--- src/rtl/pe_scheduler.sv ---
// PE scheduler: unpacks one NoC configuration packet into filter/ifmap memory writes,
// starts the PE, forwards each returned psum as an output packet and waits for done.
package pe_scheduler_pkg;

  localparam int unsigned PKT_W = 39;

  // Incoming configuration packet; f[2] holds packet bits 23:16 (filter word 0)
  // and ifmap bit 4 holds packet bit 28 (ifmap[0]).
  typedef struct packed {
    logic [1:0]      typ;
    logic [7:0]      header;
    logic [4:0]      ifmap;
    logic [2:0][7:0] f;
  } in_pkt_t;

  typedef struct packed {
    logic [1:0]  typ;
    logic [7:0]  header;
    logic        pad;
    logic [1:0]  row;
    logic [1:0]  col;
    logic [15:0] zero;
    logic [7:0]  psum;
  } out_pkt_t;

  localparam logic [1:0] TYPE_CFG  = 2'b01;
  localparam logic [1:0] TYPE_PSUM = 2'b10;

endpackage

module pe_scheduler
  import pe_scheduler_pkg::*;
#(
  parameter int unsigned WIDTH   = 39,
  parameter int unsigned WIDTH_F = 8,
  parameter int unsigned DEPTH_F = 3,
  parameter int unsigned DEPTH_I = 5,
  parameter int unsigned ADDR_F  = 2,
  parameter int unsigned ADDR_I  = 3,
  parameter logic [1:0]  OUT_ROW = 2'b01
) (
  input  logic               clk,
  input  logic               rst_n,
  input  logic [WIDTH-1:0]   pkt_in_data,
  input  logic               pkt_in_valid,
  output logic               pkt_in_ready,
  output logic               f_we,
  output logic [ADDR_F-1:0]  f_addr,
  output logic [WIDTH_F-1:0] f_wdata,
  output logic               i_we,
  output logic [ADDR_I-1:0]  i_addr,
  output logic               i_wdata,
  output logic               start,
  input  logic [7:0]         psum_data,
  input  logic               psum_valid,
  output logic               psum_ready,
  input  logic               done,
  output logic [WIDTH-1:0]   pkt_out_data,
  output logic               pkt_out_valid,
  input  logic               pkt_out_ready,
  output logic               drop
);

  typedef enum logic [2:0] {
    IDLE,
    LOAD_F,
    LOAD_I,
    START,
    WAIT_PSUM,
    SEND,
    WAIT_DONE
  } state_t;

  localparam logic [ADDR_F-1:0] FC_LAST = ADDR_F'(DEPTH_F - 1);
  localparam logic [ADDR_I-1:0] IC_LAST = ADDR_I'(DEPTH_I - 1);

  state_t          state_q, state_d;
  logic [ADDR_F-1:0] fc_q, fc_d;
  logic [ADDR_I-1:0] ic_q, ic_d;
  logic [ADDR_F-1:0] pc_q, pc_d;
  logic            done_seen_q, done_seen_d;
  logic [7:0]      hdr_q, hdr_d;
  logic [4:0]      ifmap_q, ifmap_d;
  logic [2:0][7:0] f_q, f_d;

  logic               pkt_in_ready_d;
  logic               f_we_d;
  logic [ADDR_F-1:0]  f_addr_d;
  logic [WIDTH_F-1:0] f_wdata_d;
  logic               i_we_d;
  logic [ADDR_I-1:0]  i_addr_d;
  logic               i_wdata_d;
  logic               start_d;
  logic               psum_ready_d;
  logic               pkt_out_valid_d;
  logic               drop_d;
  out_pkt_t           out_pkt_d;
  logic [ADDR_F-1:0]  f_sel;
  logic [ADDR_I-1:0]  i_sel;

  in_pkt_t in_pkt;
  logic    in_fire;
  logic    psum_fire;
  logic    out_fire;

  // Ready/valid outputs are registered copies of the state, so they double as handshake qualifiers.
  assign in_pkt    = in_pkt_t'(pkt_in_data);
  assign in_fire   = pkt_in_ready & pkt_in_valid;
  assign psum_fire = psum_ready & psum_valid;
  assign out_fire  = pkt_out_valid & pkt_out_ready;

  // Next state and next registered outputs.
  always_comb begin
    state_d     = state_q;
    fc_d        = fc_q;
    ic_d        = ic_q;
    pc_d        = pc_q;
    done_seen_d = done_seen_q;
    hdr_d       = hdr_q;
    ifmap_d     = ifmap_q;
    f_d         = f_q;
    out_pkt_d   = out_pkt_t'(pkt_out_data);
    drop_d      = 1'b0;

    unique case (state_q)
      IDLE: begin
        if (in_fire) begin
          if (in_pkt.typ == TYPE_CFG) begin
            hdr_d   = in_pkt.header;
            ifmap_d = in_pkt.ifmap;
            f_d     = in_pkt.f;
            fc_d    = '0;
            state_d = LOAD_F;
          end else begin
            drop_d = 1'b1;
          end
        end
      end
      LOAD_F: begin
        if (fc_q == FC_LAST) begin
          fc_d    = '0;
          ic_d    = '0;
          state_d = LOAD_I;
        end else begin
          fc_d = fc_q + ADDR_F'(1);
        end
      end
      LOAD_I: begin
        if (ic_q == IC_LAST) begin
          ic_d    = '0;
          state_d = START;
        end else begin
          ic_d = ic_q + ADDR_I'(1);
        end
      end
      START: begin
        pc_d    = '0;
        state_d = WAIT_PSUM;
      end
      WAIT_PSUM: begin
        if (psum_fire) begin
          out_pkt_d.typ    = TYPE_PSUM;
          out_pkt_d.header = hdr_q;
          out_pkt_d.pad    = 1'b0;
          out_pkt_d.row    = OUT_ROW;
          out_pkt_d.col    = 2'(pc_q + ADDR_F'(1));
          out_pkt_d.zero   = '0;
          out_pkt_d.psum   = psum_data;
          state_d          = SEND;
        end
      end
      SEND: begin
        if (out_fire) begin
          if (pc_q == FC_LAST) begin
            pc_d    = '0;
            state_d = WAIT_DONE;
          end else begin
            pc_d    = pc_q + ADDR_F'(1);
            state_d = WAIT_PSUM;
          end
        end
      end
      WAIT_DONE: begin
        if (done || done_seen_q) begin
          done_seen_d = 1'b0;
          state_d     = IDLE;
        end
      end
      default: state_d = IDLE;
    endcase

    // An early done while the job is running is remembered for WAIT_DONE.
    if (done && (state_q == START || state_q == WAIT_PSUM || state_q == SEND)) begin
      done_seen_d = 1'b1;
    end

    f_sel           = ADDR_F'(2) - fc_d;
    i_sel           = ADDR_I'(4) - ic_d;
    pkt_in_ready_d  = (state_d == IDLE);
    f_we_d          = (state_d == LOAD_F);
    f_addr_d        = f_we_d ? fc_d : '0;
    f_wdata_d       = f_we_d ? WIDTH_F'(f_d[f_sel]) : '0;
    i_we_d          = (state_d == LOAD_I);
    i_addr_d        = i_we_d ? ic_d : '0;
    i_wdata_d       = i_we_d ? ifmap_d[i_sel] : 1'b0;
    start_d         = (state_d == START);
    psum_ready_d    = (state_d == WAIT_PSUM);
    pkt_out_valid_d = (state_d == SEND);
  end

  // State, latches and registered outputs.
  always_ff @(posedge clk or negedge rst_n) begin
    if (!rst_n) begin
      state_q       <= IDLE;
      fc_q          <= '0;
      ic_q          <= '0;
      pc_q          <= '0;
      done_seen_q   <= 1'b0;
      hdr_q         <= '0;
      ifmap_q       <= '0;
      f_q           <= '0;
      pkt_in_ready  <= 1'b0;
      f_we          <= 1'b0;
      f_addr        <= '0;
      f_wdata       <= '0;
      i_we          <= 1'b0;
      i_addr        <= '0;
      i_wdata       <= 1'b0;
      start         <= 1'b0;
      psum_ready    <= 1'b0;
      pkt_out_data  <= '0;
      pkt_out_valid <= 1'b0;
      drop          <= 1'b0;
    end else begin
      state_q       <= state_d;
      fc_q          <= fc_d;
      ic_q          <= ic_d;
      pc_q          <= pc_d;
      done_seen_q   <= done_seen_d;
      hdr_q         <= hdr_d;
      ifmap_q       <= ifmap_d;
      f_q           <= f_d;
      pkt_in_ready  <= pkt_in_ready_d;
      f_we          <= f_we_d;
      f_addr        <= f_addr_d;
      f_wdata       <= f_wdata_d;
      i_we          <= i_we_d;
      i_addr        <= i_addr_d;
      i_wdata       <= i_wdata_d;
      start         <= start_d;
      psum_ready    <= psum_ready_d;
      pkt_out_data  <= WIDTH'(out_pkt_d);
      pkt_out_valid <= pkt_out_valid_d;
      drop          <= drop_d;
    end
  end

endmodule

--- config.mk ---
export PLATFORM = asap7
export DESIGN_NAME = pe_scheduler
export DESIGN_NICKNAME = d
export VERILOG_FILES = /design/src/rtl/pe_scheduler.sv
export SDC_FILE = /design/constraint.sdc
export NUM_CORES = 1
export LEC_CHECK = 0
export ABC_AREA = 1
export BUFFER_PORTS_ARGS = -buffer_cell BUFx2_ASAP7_75t_R
export CORE_MARGIN = 1.5
export CORE_UTILIZATION = 55
export CORNER = BC
export DETAILED_ROUTE_END_ITERATION = 8
export PLACE_DENSITY = 0.77
export REMOVE_ABC_BUFFERS = 1
export SETUP_SLACK_MARGIN = 15.0
export SYNTH_ARGS = -nofsm -noshare
export SYNTH_HDL_FRONTEND = slang
export SYNTH_SLANG_ARGS = --single-unit
--- constraint.sdc ---
# times in ps, capacitances in fF
create_clock -name clk -period 400 [get_ports clk]
set_input_delay 20 -clock clk [delete_from_list [all_inputs] [get_ports clk]]
set_output_delay 20 -clock clk [all_outputs]
set_load 5 [all_outputs]
Yosys cells after proc, flatten, opt, wreduce, memory -nomap -nowiden --
Index checks and enable logic that the tools add are counted.
Storage, ports and cells: word-level logic and storage cells 100, output and inout bits 60, input port bits 53, flip-flop bits (word level) 89
Cells by class: reductions and logical operators 13, mux-type cells 39, equality and inequality tests 16, $lt $le $gt $ge 2, $add $sub $neg 5, bitwise operators 3
Operators by type and width (number):
- two-way mux 24 bit | 3
- two-way mux 3 bit | 10
- case mux 3 bit (7 select lines) | 1
- == test 3 bit (second input constant) | 6
- binary-select mux 8 bit (select 2 bit) | 1
- two-way mux 8 bit | 2
- two-way mux 5 bit | 3
- two-way mux 2 bit | 7
- == test 3 x 2 -> 1 bit (second input constant) | 4
- two-way mux 1 bit | 8
- case mux 2 bit (2 select lines) | 2
- == test 3 x 1 -> 1 bit (second input constant) | 2
- logical NOT 3 bit | 2
- case mux 3 bit (2 select lines) | 1
- AND reduction 2 bit | 3
- nonzero test 2 bit | 3
- adder 2 x 1 -> 2 bit (second input constant) | 2
- == test 2 bit (second input constant) | 2
- less-than comparator 3 x 4 -> 1 bit (second input constant) | 1
- adder 3 x 1 -> 3 bit (second input constant) | 1
- bitwise AND 1 bit | 3
- binary-select mux 1 bit (select 3 bit) | 1
- logical OR 1 bit | 3
- less-than comparator 2 x 3 -> 1 bit (second input constant) | 1
- other kinds (6) | 6

Depth between registers and ports, before layout --
Gate-level depths: netlist of run 1.
word-level depth 8, depth in mapped cells 12, gate-level depth less buffers 11

Worst setup path after synthesis of run 1 --
No wires, ideal clock.
kind reg2reg, start point register state_q[0], end point register f_wdata[2], arrival 195.2 ps, buffers on the path 3, setup time 15.3 ps, clock period less this slack 210.5 ps, data required time 384.7 ps, path slack 189.5 ps, stages on the path, launching flop included 11, path through DFFASRHQNx1 > BUFx6f > NAND3x2 > NOR2x2 > NAND2x2 > BUFx6f > BUFx3 > OAI21x1 > NOR2x1 > NOR2x1 > AOI21x1
On the way: word-level cells in the longest chain between the ends 6, elaborated cells between the ends (all ways) 22, those cells by class 1 x add/sub; 7 x eq/ne; 13 x mux; 1 x reduce/logical
Ends and longest elaborated chain:
- from (decl) | line 77 | state_t state_q, state_d;
- from (signal assigned) | line 235 | state_q <= state_d;
- == test 3 x 1 -> 1 bit or logical NOT 3 bit (tied branches) | line 125 | unique case (state_q)
- case mux 2 bit (2 select lines) | line 125
- subtractor 2 bit | line 197 | f_sel = ADDR_F'(2) - fc_d;
- binary-select mux 8 bit (select 2 bit) | line 202 | f_wdata_d = f_we_d ? WIDTH_F'(f_d[f_sel]) : '0;
- two-way mux 8 bit (not written as such) | line 202
- two-way mux 8 bit (*) | line 202
- named net f_wdata_d[2] | line 89 | logic [WIDTH_F-1:0] f_wdata_d;
- to (signal assigned) | line 246 | f_wdata <= f_wdata_d;
- to (decl) | line 49 | output logic [WIDTH_F-1:0] f_wdata,
Mark *: on every way through the listed nets, which the timed path passes. The rest lies on a longest branch. The select of a mux whose other input is x is not followed. A chain may end at the register's enable or synchronous reset.

Final worst setup path of run 1 --
start point register state_q[0], end point register f_wdata[6]
The elaborated chain is that of the path after synthesis.

==> results.cfg, run 1 <==
[worst_setup_path]
cp_slowest_cell = DFFASRHQNx1
crit_path_max_fanout = 29
cp-start-kind = flip-flop
r2r_cells = 8
max_stage_delay_ps = 75
required_ps = 434
r2r_start = state_q[0]$_DFF_PN0_
rr_endpoint = f_wdata[6]$_DFF_PN0_
cp_data_arrival_time_ps = 325
r2r_slack_ps = 110
path_cells = NAND3x2 > NOR2x2 > NAND2x2 > BUFx3 > OAI21x1 > NOR3x1 > NOR2x1 > AOI21x1
endpoint_kind = flip-flop
critPathKind = flip-flop to flip-flop

[clock_tree]
cts-htree-levels = 3
tritoncts = done
cts_max_path_buffers = 2
cts.sinks = 88
cts.clk_slew.worst_paths_ps = 19
clk_latency_ps = 49
post_cts_resized = 0
numCtsBuffers = 9
cts_root_buffer = BUFx4

[pwr]
seqPwrFrac = 0.354
p_int_uw = 935.2
p_clk_frac = 0.127
p_comb_frac = 0.518
power.density_mw_per_mm2 = 19760
vdd_drop_max_v = 0.009118
total_leakage_power_nw = 38.71
p_switching_uw = 740.8
p_sw_frac = 0.4420

[detailed_routing]
dr.first_iter.drc_count = 111
drtAntennaViolNets = 0
wirelength_um = 1270
vias_per_cell = 5.622
wl_per_cell_um = 1.574
drc = 0
drt_first_pass_iters = 4
dr_total_vias = 4537

[final_layout]
antenna_cells = 0
final_common_cell = BUFx2
syn_to_final_growth_pct = 29.55
postLayoutCellArea_sq_um = 84.83
stdcell_count = 807
layout_common_cells = 185 x BUFx2, 88 x DFFASRHQNx1, 88 x TIEHIx1
layout-drive-gt1-share = 0.3580
final_nets = 777

[placement]
port_buffers = 93
dp.cells = 699
dpl_cell_area_sq_um = 76.31
gp_congestion = 0.5312
place_hpwl_um = 919.7

[job]
max-cap-violations = 0

[grt]
grtUsagem2 = 0.1817
grt_max_degree = 58
track_usage = 0.08175
grt-ovfl-total = 0
grt_pass1_wl_um = 2075
grtUsagem4 = 0.02703
top_usage_layer = M2
grtUsagem3 = 0.1611
grt_pass1_vias = 4361

[synthesis]
ys_async_sr_fraction = 1.000
synth-seq-area-share = 0.5095
yosysWarnings = 1
synth_area_sq_um = 65.48
ys_ff_latch = 88
synth_top_flop_cell = DFFASRHQNx1
synth_cell_types = 29
synthCells = 454
yosysTopAreaCell = DFFASRHQNx1
yosys-top-cells-area = DFFASRHQNx1 51%, NAND2x1 8.0%, NOR2x1 5.9%, INVx1 5.3%, OAI21x1 4.3%
yosys.area.top_type_share = 0.5095
syn_avg_cell_area_sq_um = 0.1442

[sta]
totalNegativeSetupSlack_ps = 0
relSlewSlack = 0.3757
maxSlewViolCount = 0
skew_ps = 3.396
tightest_slew_ps = 199.8
rsz0062_at_grt = false
hold_viol_final = 1
period_share = 0.7256
post-route-min-period_ps = 290.2
fmax_ghz = 3.445
holdWs_ps = -0.3519
finalSetupViolations = 0

[floorplanning]
core_area_sq_um = 114.3
io_pins = 113
start_util = 0.5729
num_rows = 39
die_x_um = 13.91
dieArea_sq_um = 193.5
die_y_um = 13.91

[status]
violations = hold timing
status = complete, but fails checks

[hold_path]
hold_class = primary input to asynchronous set/reset pin
registers in the layout, indices dropped and copies added, names as in the netlist, 2 cells and up:
signal,count
i_addr,3
hdr_q,8
f_addr,2
f_wdata,8
state_q,3
pc_q,2
ic_q,3
fc_q,2
f_q,24
ifmap_q,5
pkt_out_data,19
layout make-up:
| cell class | count | area [sq um] |
|---|---|---|
| inverters | 89 | 4.068 |
| repair buffers | 190 | 13.92 |
| multi-input cells | 239 | 24.71 |
| well taps | 78 | 2.274 |
| fillers | 567 | 29.47 |
| flip-flops and latches | 88 | 33.36 |
| tie cells | 107 | 4.680 |
| clock inverters | 4 | 0.3062 |
| clock buffers | 12 | 1.502 |
worst max path at each step:
stage,slack (ps),end,start,cells past startpoint
final,110,f_wdata[6]$_DFF_PN0_,state_q[0]$_DFF_PN0_,8
after global routing,98,f_wdata[6]$_DFF_PN0_,state_q[2]$_DFF_PN0_,9
after CTS,111,f_wdata[2]$_DFF_PN0_,state_q[2]$_DFF_PN0_,9
after detailed placement,114,f_wdata[2]$_DFF_PN0_,state_q[2]$_DFF_PN0_,9
after global placement,118,f_wdata[0]$_DFF_PN0_,state_q[2]$_DFF_PN0_,9
after floorplan,41,f_wdata[0]$_DFF_PN0_,state_q[0]$_DFF_PN0_,9
Yosys cell counts, drive strengths merged, types with 2 or more instances:
cell type  instances
INV               89
NAND2             67
AO21              25
AND2               9
OA21              19
NOR3               9
BUF               36
NAND3              7
OAI21             24
AND3               3
NOR2              51
DFFASRHQN         88
AOI21             15
OR4                2
OR2                2
AND4               3
through the flow:
step	setup WS [ps]	util	power (mW)
after floorplan	40.92	-	1.302
after global placement	117.6	0.6677	1.441
after detailed placement	114.2	0.6677	1.453
after CTS	111.4	0.7409	1.680
after global routing	97.73	0.7422	1.738
final	109.8	0.7422	1.676
power groups by stage:
| stage | Clock, mW | Sequential (mW) | Combinational [mW] |
|---|---|---|---|
| 5_1_grt | 0.226 | 0.601 | 0.911 |
| 2_1_floorplan | 0 | 0.597 | 0.705 |
| 3_5_place_dp | 0 | 0.605 | 0.848 |
| 3_3_place_gp | 0 | 0.603 | 0.838 |
| 6_report | 0.213 | 0.594 | 0.869 |
| 4_1_cts | 0.215 | 0.595 | 0.870 |
cell families after synthesis:
| kind of cell | synth area share |
|---|---|
| compound gates | 0.1372 |
| xor+xnor | 0.002449 |
| buf+inv | 0.1118 |
| flops | 0.5095 |
| other cells | 0.001336 |
| simple gates | 0.2378 |
routing by layer:
layer  vias to the layer above  wire, um
M6                           0         0
M3                         301       618
M1                        1786         -
M7                           -         0
M2                        2395       454
M5                           0        56
M4                          55       142
critical path: cells and delay by family (launching register included):
family | cells | cell delay (ps)
simple gates | 5 | 115
flops | 1 | 75
buf+inv | 1 | 44
compound gates | 2 | 27
repair_timing:
item | 4_1_cts | 5_1_grt
setup buffers | 0 | 0
endpoints found under the setup margin | 0 | 0
endpoints found under the hold margin | 49 | 2
hold buffers | 90 | 2
Power figures use the tool's default switching activity.
==> run 2: changes to the inputs <==
--- a/config.mk
+++ b/config.mk
@@ -5,13 +5,13 @@
 export SDC_FILE = /design/constraint.sdc
 export NUM_CORES = 1
 export LEC_CHECK = 0
-export ABC_AREA = 1
+export ABC_AREA = 0
 export BUFFER_PORTS_ARGS = -buffer_cell BUFx2_ASAP7_75t_R
 export CORE_MARGIN = 1.5
 export CORE_UTILIZATION = 55
 export CORNER = BC
 export DETAILED_ROUTE_END_ITERATION = 8
-export PLACE_DENSITY = 0.77
+export PLACE_DENSITY = 0.78
 export REMOVE_ABC_BUFFERS = 1
 export SETUP_SLACK_MARGIN = 15.0
 export SYNTH_ARGS = -nofsm -noshare
==> constraint.sdc (replaced) <==
# times in ps, capacitances in fF
create_clock -name clk -period 270 [get_ports clk]
set_input_delay 13.5 -clock clk [delete_from_list [all_inputs] [get_ports clk]]
set_output_delay 13.5 -clock clk [all_outputs]
set_load 5 [all_outputs]
==> results.cfg, run 2 <==
[detailed_routing]
drc = 0
wl_per_cell_um = 1.714
drtAntennaViolNets = 0
dr_total_vias = 4796
wl_m4_um = 124
route.m3.wl_um = 680
drt_first_pass_iters = 3
m2Wirelength_um = 478
dr.first_iter.drc_count = 181
vias_per_cell = 6.125
wirelength_um = 1342

[worst_setup_path]
r2r_slack_ps = 25
critPathKind = flip-flop to flip-flop
cp_data_arrival_time_ps = 280
endpoint_kind = flip-flop
cp_slowest_cell = DFFASRHQNx1
r2r_cells = 8
critPathTopFamily = buffers and inverters
rr_endpoint = hdr_q[0]$_DFFE_PN0P_
r2r_start = state_q[2]$_DFF_PN0_
crit_buf_inv = 4
required_ps = 305
cp-start-kind = flip-flop
max_stage_delay_ps = 50
path_cells = BUFx3 > AND5x2 > NAND2x2 > BUFx6f > BUFx3 > NAND2x1 > OA21x2 > BUFx2
crit_top_cell = BUFx3
crit_path_max_fanout = 17

[placement]
gp_congestion = 0.5202
port_buffers = 93
place_hpwl_um = 952.8
dpl_cell_area_sq_um = 74.80

[clock_tree]
cts_root_buffer = BUFx4
clk_latency_ps = 48
cts_max_path_buffers = 2
post_cts_resized = 0
numCtsBuffers = 9
tritoncts = done
cts_setup_buffers = 0
cts-htree-levels = 3
cts.clk_slew.worst_paths_ps = 20
cts.sinks = 88

[pwr]
vdd_drop_max_v = 0.01119
finalPower_mw = 2.231
total_leakage_power_nw = 41.57
power.density_mw_per_mm2 = 26760

[synthesis]
yosysTopAreaCell = DFFASRHQNx1
synth_cell_types = 36
syn_avg_cell_area_sq_um = 0.1484
ys_async_sr_fraction = 1.000
synth_xor_xnor_area_share = 0.005075
synth_fa_ha_area_frac = 0
synth-seq-area-share = 0.5278
yosysMostFrequentCell = DFFASRHQNx1
synthCells = 426
ys_ff_latch = 88
yosys-top-cells-area = DFFASRHQNx1 53%, NAND2x1 7.5%, OA21x2 6.3%, AND2x2 4.8%, INVx1 4.1%
synth_area_sq_um = 63.20
synth-simple-area-share = 0.1984
synth_comb_area_leader = simple AND/OR/NAND/NOR gates
yosys.area.top_type_share = 0.5278
yosysWarnings = 1
synth_common_cells = 88 x DFFASRHQNx1, 59 x INVx1, 54 x NAND2x1
synth_compound_area_frac = 0.1698
synth_top_flop_cell = DFFASRHQNx1

[final_layout]
largest_reg_flops = 24
largestRegisters = f_q x24, pkt_out_data x19
largest_register = f_q
postLayoutCellArea_sq_um = 83.35
syn_to_final_growth_pct = 31.88
layout_common_cells = 186 x BUFx2, 88 x DFFASRHQNx1, 88 x TIEHIx1
antenna_cells = 0
layout-drive-gt1-share = 0.4582
nFillCells = 567
final_nets = 753
final_common_cell = BUFx2

[sta]
fmax_ghz = 4.085
holdWs_ps = -4.168
post-route-min-period_ps = 244.8
maxSlewViolCount = 0
finalSetupViolations = 0
tightest_slew_ps = 114.5
skew_ps = 3.310
hold_viol_final = 3
rsz0062_at_grt = false
relSlewSlack = 0.6421
period_share = 0.9066

[floorplanning]
dieArea_sq_um = 188.2
die_y_um = 13.72
core_area_sq_um = 112.6
io_pins = 113
die_x_um = 13.72
start_util = 0.5614
num_rows = 39

[grt]
grt_pass1_vias = 4576
track_usage = 0.08751
grt_pass1_wl_um = 2202
grt-ovfl-total = 0
grt_max_degree = 64

[hold_path]
hold_class = primary input to asynchronous set/reset pin

[status]
violations = hold timing
status = complete, but fails checks

[job]
max-cap-violations = 0
[run 2: cell count changes after synthesis, moves of 18 or more]
cell     before  now
OA21x2       19   39
NOR2x1       44    1
OAI21x1      24    6
OR3x1         0   24
AND2x2        9   35
INVx1        80   59
[run 2: cell type report]
type                       count  area (sq um)  share of cell area
clock buffer                  11         1.327             0.01592
clock inverter                 5        0.4520            0.005422
inverter                      61         2.741             0.03288
multi-input combinational    234         23.65              0.2837
sequential                    88         33.36              0.4002
tap                           78         2.274             0.02729
tie                          107         4.680             0.05615
timing repair buffer         199         14.87              0.1784
[run 2: kinds of logic (layout without fill, tap and decap cells)]
| group | after synthesis | count (layout) |
|---|---|---|
| buf+inv | 102 | 276 |
| xor+xnor | 2 | 2 |
| other cells | 2 | 107 |
| simple gates | 138 | 138 |
| compound gates | 94 | 94 |
| flops | 88 | 88 |
[run 2: metrics by stage]
stage	setup WS [ps]	instances	util	hold slack, ps	setup TNS [ps]
floorplan	-79.99	490	-	-3.404	-1537
global placement	43.77	674	0.6643	27.77	0
detailed placement	38.73	674	0.6643	27.54	0
CTS	26.52	778	0.7371	0.1750	0
global route	16.83	783	0.7404	0.07266	0
finish	25.21	783	0.7404	-4.168	0
[run 2: routing by layer]
| layer | part of all wire | global-route usage | vias up |
|---|---|---|---|
| M4 | 0.092 | 0.02206 | 68 |
| M6 | 0 | 0 | 0 |
| M3 | 0.51 | 0.1822 | 344 |
| M5 | 0.044 | 0.03493 | 0 |
| M2 | 0.36 | 0.1882 | 2555 |
| M7 | 0 | 0 | - |
| M1 | - | - | 1829 |
[run 2: worst max path at each step]
| stage | start | to | slack, ps | depth (start not counted) |
|---|---|---|---|---|
| after floorplan | state_q[0]$_DFF_PN0_ | i_wdata$_DFF_PN0_ | -80 | 5 |
| after global placement | state_q[2]$_DFF_PN0_ | f_wdata[3]$_DFF_PN0_ | 44 | 6 |
| after detailed placement | state_q[2]$_DFF_PN0_ | f_wdata[2]$_DFF_PN0_ | 39 | 6 |
| after CTS | state_q[2]$_DFF_PN0_ | hdr_q[0]$_DFFE_PN0P_ | 27 | 8 |
| after global routing | state_q[2]$_DFF_PN0_ | hdr_q[0]$_DFFE_PN0P_ | 17 | 8 |
| final | state_q[2]$_DFF_PN0_ | hdr_q[0]$_DFFE_PN0P_ | 25 | 8 |
[run 2: timing repair]
action	CTS	global route
hold buffers	88	5
endpoints found under the setup margin	0	1
endpoints found under the hold margin	84	5
[run 2: power breakdown]
group          switching, mW  leakage [nW]  internal [mW]
sequential             0.118          10.0          0.719
clock                  0.177          1.41          0.134
combinational          0.542          30.1          0.542
[run 2: worst reg2reg max path, stage delays in order (launching register included)]
cell         delay (ps)
DFFASRHQNx1          50
BUFx3                26
AND5x2               38
NAND2x2              22
BUFx6f               26
BUFx3                27
NAND2x1              13
OA21x2               17
BUFx2                12
==> run 3: changes to the inputs <==
--- a/config.mk
+++ b/config.mk
@@ -7,6 +7,7 @@
 export LEC_CHECK = 0
 export ABC_AREA = 0
 export BUFFER_PORTS_ARGS = -buffer_cell BUFx2_ASAP7_75t_R
+export CORE_ASPECT_RATIO = 2
 export CORE_MARGIN = 1.5
 export CORE_UTILIZATION = 55
 export CORNER = BC
==> results.cfg, run 3 (same netlist as run 2, synthesis figures left out) <==
[pwr]
total_leakage_power_nw = 42.18
power.density_mw_per_mm2 = 26840
vdd_drop_max_v = 0.007126

[sta]
finalSetupViolations = 0
skew_ps = 3.805
holdWs_ps = 1.089
fmax_ghz = 4.086
maxSlewViolCount = 0
tightest_slew_ps = 91.49
post-route-min-period_ps = 244.7
period_share = 0.9065
relSlewSlack = 0.7141
rsz0062_at_grt = false
hold_viol_final = 0

[detailed_routing]
wl_m4_um = 128
dr.first_iter.drc_count = 110
dr_total_vias = 4870
drc = 0
drtAntennaViolNets = 0
drt_first_pass_iters = 4
wl_per_cell_um = 1.730
m2Wirelength_um = 423
vias_per_cell = 5.968
wirelength_um = 1412
route.m3.wl_um = 772

[grt]
grt_pass1_vias = 4799
grt_max_degree = 35
grt-ovfl-total = 0
track_usage = 0.08985
grt_pass1_wl_um = 2213

[final_layout]
utilization = 0.7532
nFillCells = 559
layout-drive-gt1-share = 0.4589
stdcell_count = 816
postLayoutCellArea_sq_um = 84.56
layout_common_cells = 182 x BUFx2, 88 x DFFASRHQNx1, 88 x TIEHIx1
antenna_cells = 0
syn_to_final_growth_pct = 33.80
largest_register = f_q
final_common_cell = BUFx2
largest_reg_flops = 24
final_nets = 754
largestRegisters = f_q x24, pkt_out_data x19

[placement]
gp_congestion = 0.5893
dp.cells = 707
place_hpwl_um = 1031
dpl_cell_area_sq_um = 75.82
port_buffers = 93

[worst_setup_path]
crit_path_max_fanout = 17
cp_slowest_cell = DFFASRHQNx1
cp-start-kind = flip-flop
max_stage_delay_ps = 63
required_ps = 306
critPathKind = flip-flop to flip-flop
path_cells = AND5x2 > NAND2x2 > BUFx6f > BUFx3 > NAND2x1 > OA21x2 > BUFx2
cp_data_arrival_time_ps = 281
r2r_slack_ps = 25
endpoint_kind = flip-flop

[floorplanning]
core_area_sq_um = 112.3
io_pins = 113
die_x_um = 10.58
dieArea_sq_um = 192.1
start_util = 0.5630
die_y_um = 18.16
num_rows = 55

[hold_path]
hold_class = primary input to flip-flop

[clock_tree]
post_cts_resized = 0
cts-htree-levels = 3
cts_max_path_buffers = 2
cts.clk_slew.worst_paths_ps = 20
cts_root_buffer = BUFx4
numCtsBuffers = 9
cts.sinks = 88
clk_latency_ps = 48
tritoncts = done

[status]
status = complete, no violations

[job]
max-cap-violations = 0
## run 3: cell count changes in the layout (fill, tap and decap cells not counted), sizes merged
| cell | previous run | this run |
|---|---|---|
| BUF | 210 | 213 |
| INV | 66 | 64 |
## run 3: what timing repair did
item                                    CTS  global route
endpoints found under the hold margin    91             0
hold buffers                             88             0
setup buffers                             0             5
endpoints found under the setup margin    0             7
## run 3: path summary, 6_finish.rpt
check / from / to / cells after the start
max: state_q[0]$_DFF_PN0_ / hdr_q[6]$_DFFE_PN0P_ / 7
min: pkt_in_data[37] / state_q[0]$_DFF_PN0_ / 4
max reg2reg: state_q[0]$_DFF_PN0_ / hdr_q[6]$_DFFE_PN0P_ / 7
min reg2reg: pkt_out_data[26]$_DFFE_PN0P_ / pkt_out_data[26]$_DFFE_PN0P_ / 1
max in group asynchronous: rst_n / f_q[23]$_DFF_PN0_ / 5
min in group asynchronous: rst_n / state_q[1]$_DFF_PN0_ / 4
## run 3: worst max-delay path, delay by kind of cell, from the launching register on
family,cells,cell delay [ps]
buf+inv,3,64
simple gates,3,81
compound gates,1,17
flops,1,63
## run 3: final cells by class
class,instances,area (sq um),share of cell area
tie,107,4.680,0.05534
tap,110,3.208,0.03793
clock buffer,13,1.633,0.01931
sequential,88,33.36,0.3945
clock inverter,3,0.2624,0.003103
inverter,61,2.741,0.03241
timing repair buffer,200,15.03,0.1778
multi-input combinational,234,23.65,0.2797
## run 3: per-stage QoR
stage,setup TNS (ps),worst slack [ps],power (mW)
after detailed placement,0,25.76,1.888
after global placement,0,30.83,1.871
after CTS,0,21.72,2.250
after global routing,0,19.37,2.335
final,0,25.25,2.270
after floorplan,-1537,-79.99,1.679
## run 3: where the power goes
group          switching [mW]  internal, mW
Combinational           0.548         0.553
Clock                   0.169         0.158
Sequential              0.124         0.719
## run 3: routing by layer
metal  global-route usage  part of all wire  vias to the layer above
M1                      -                 -                     1831
M2                 0.1687              0.30                     2595
M3                 0.2024              0.55                      360
M4                0.02623             0.091                       84
M5                0.03825             0.062                        0
M6                      0                 0                        0
M7                      0                 0                        -
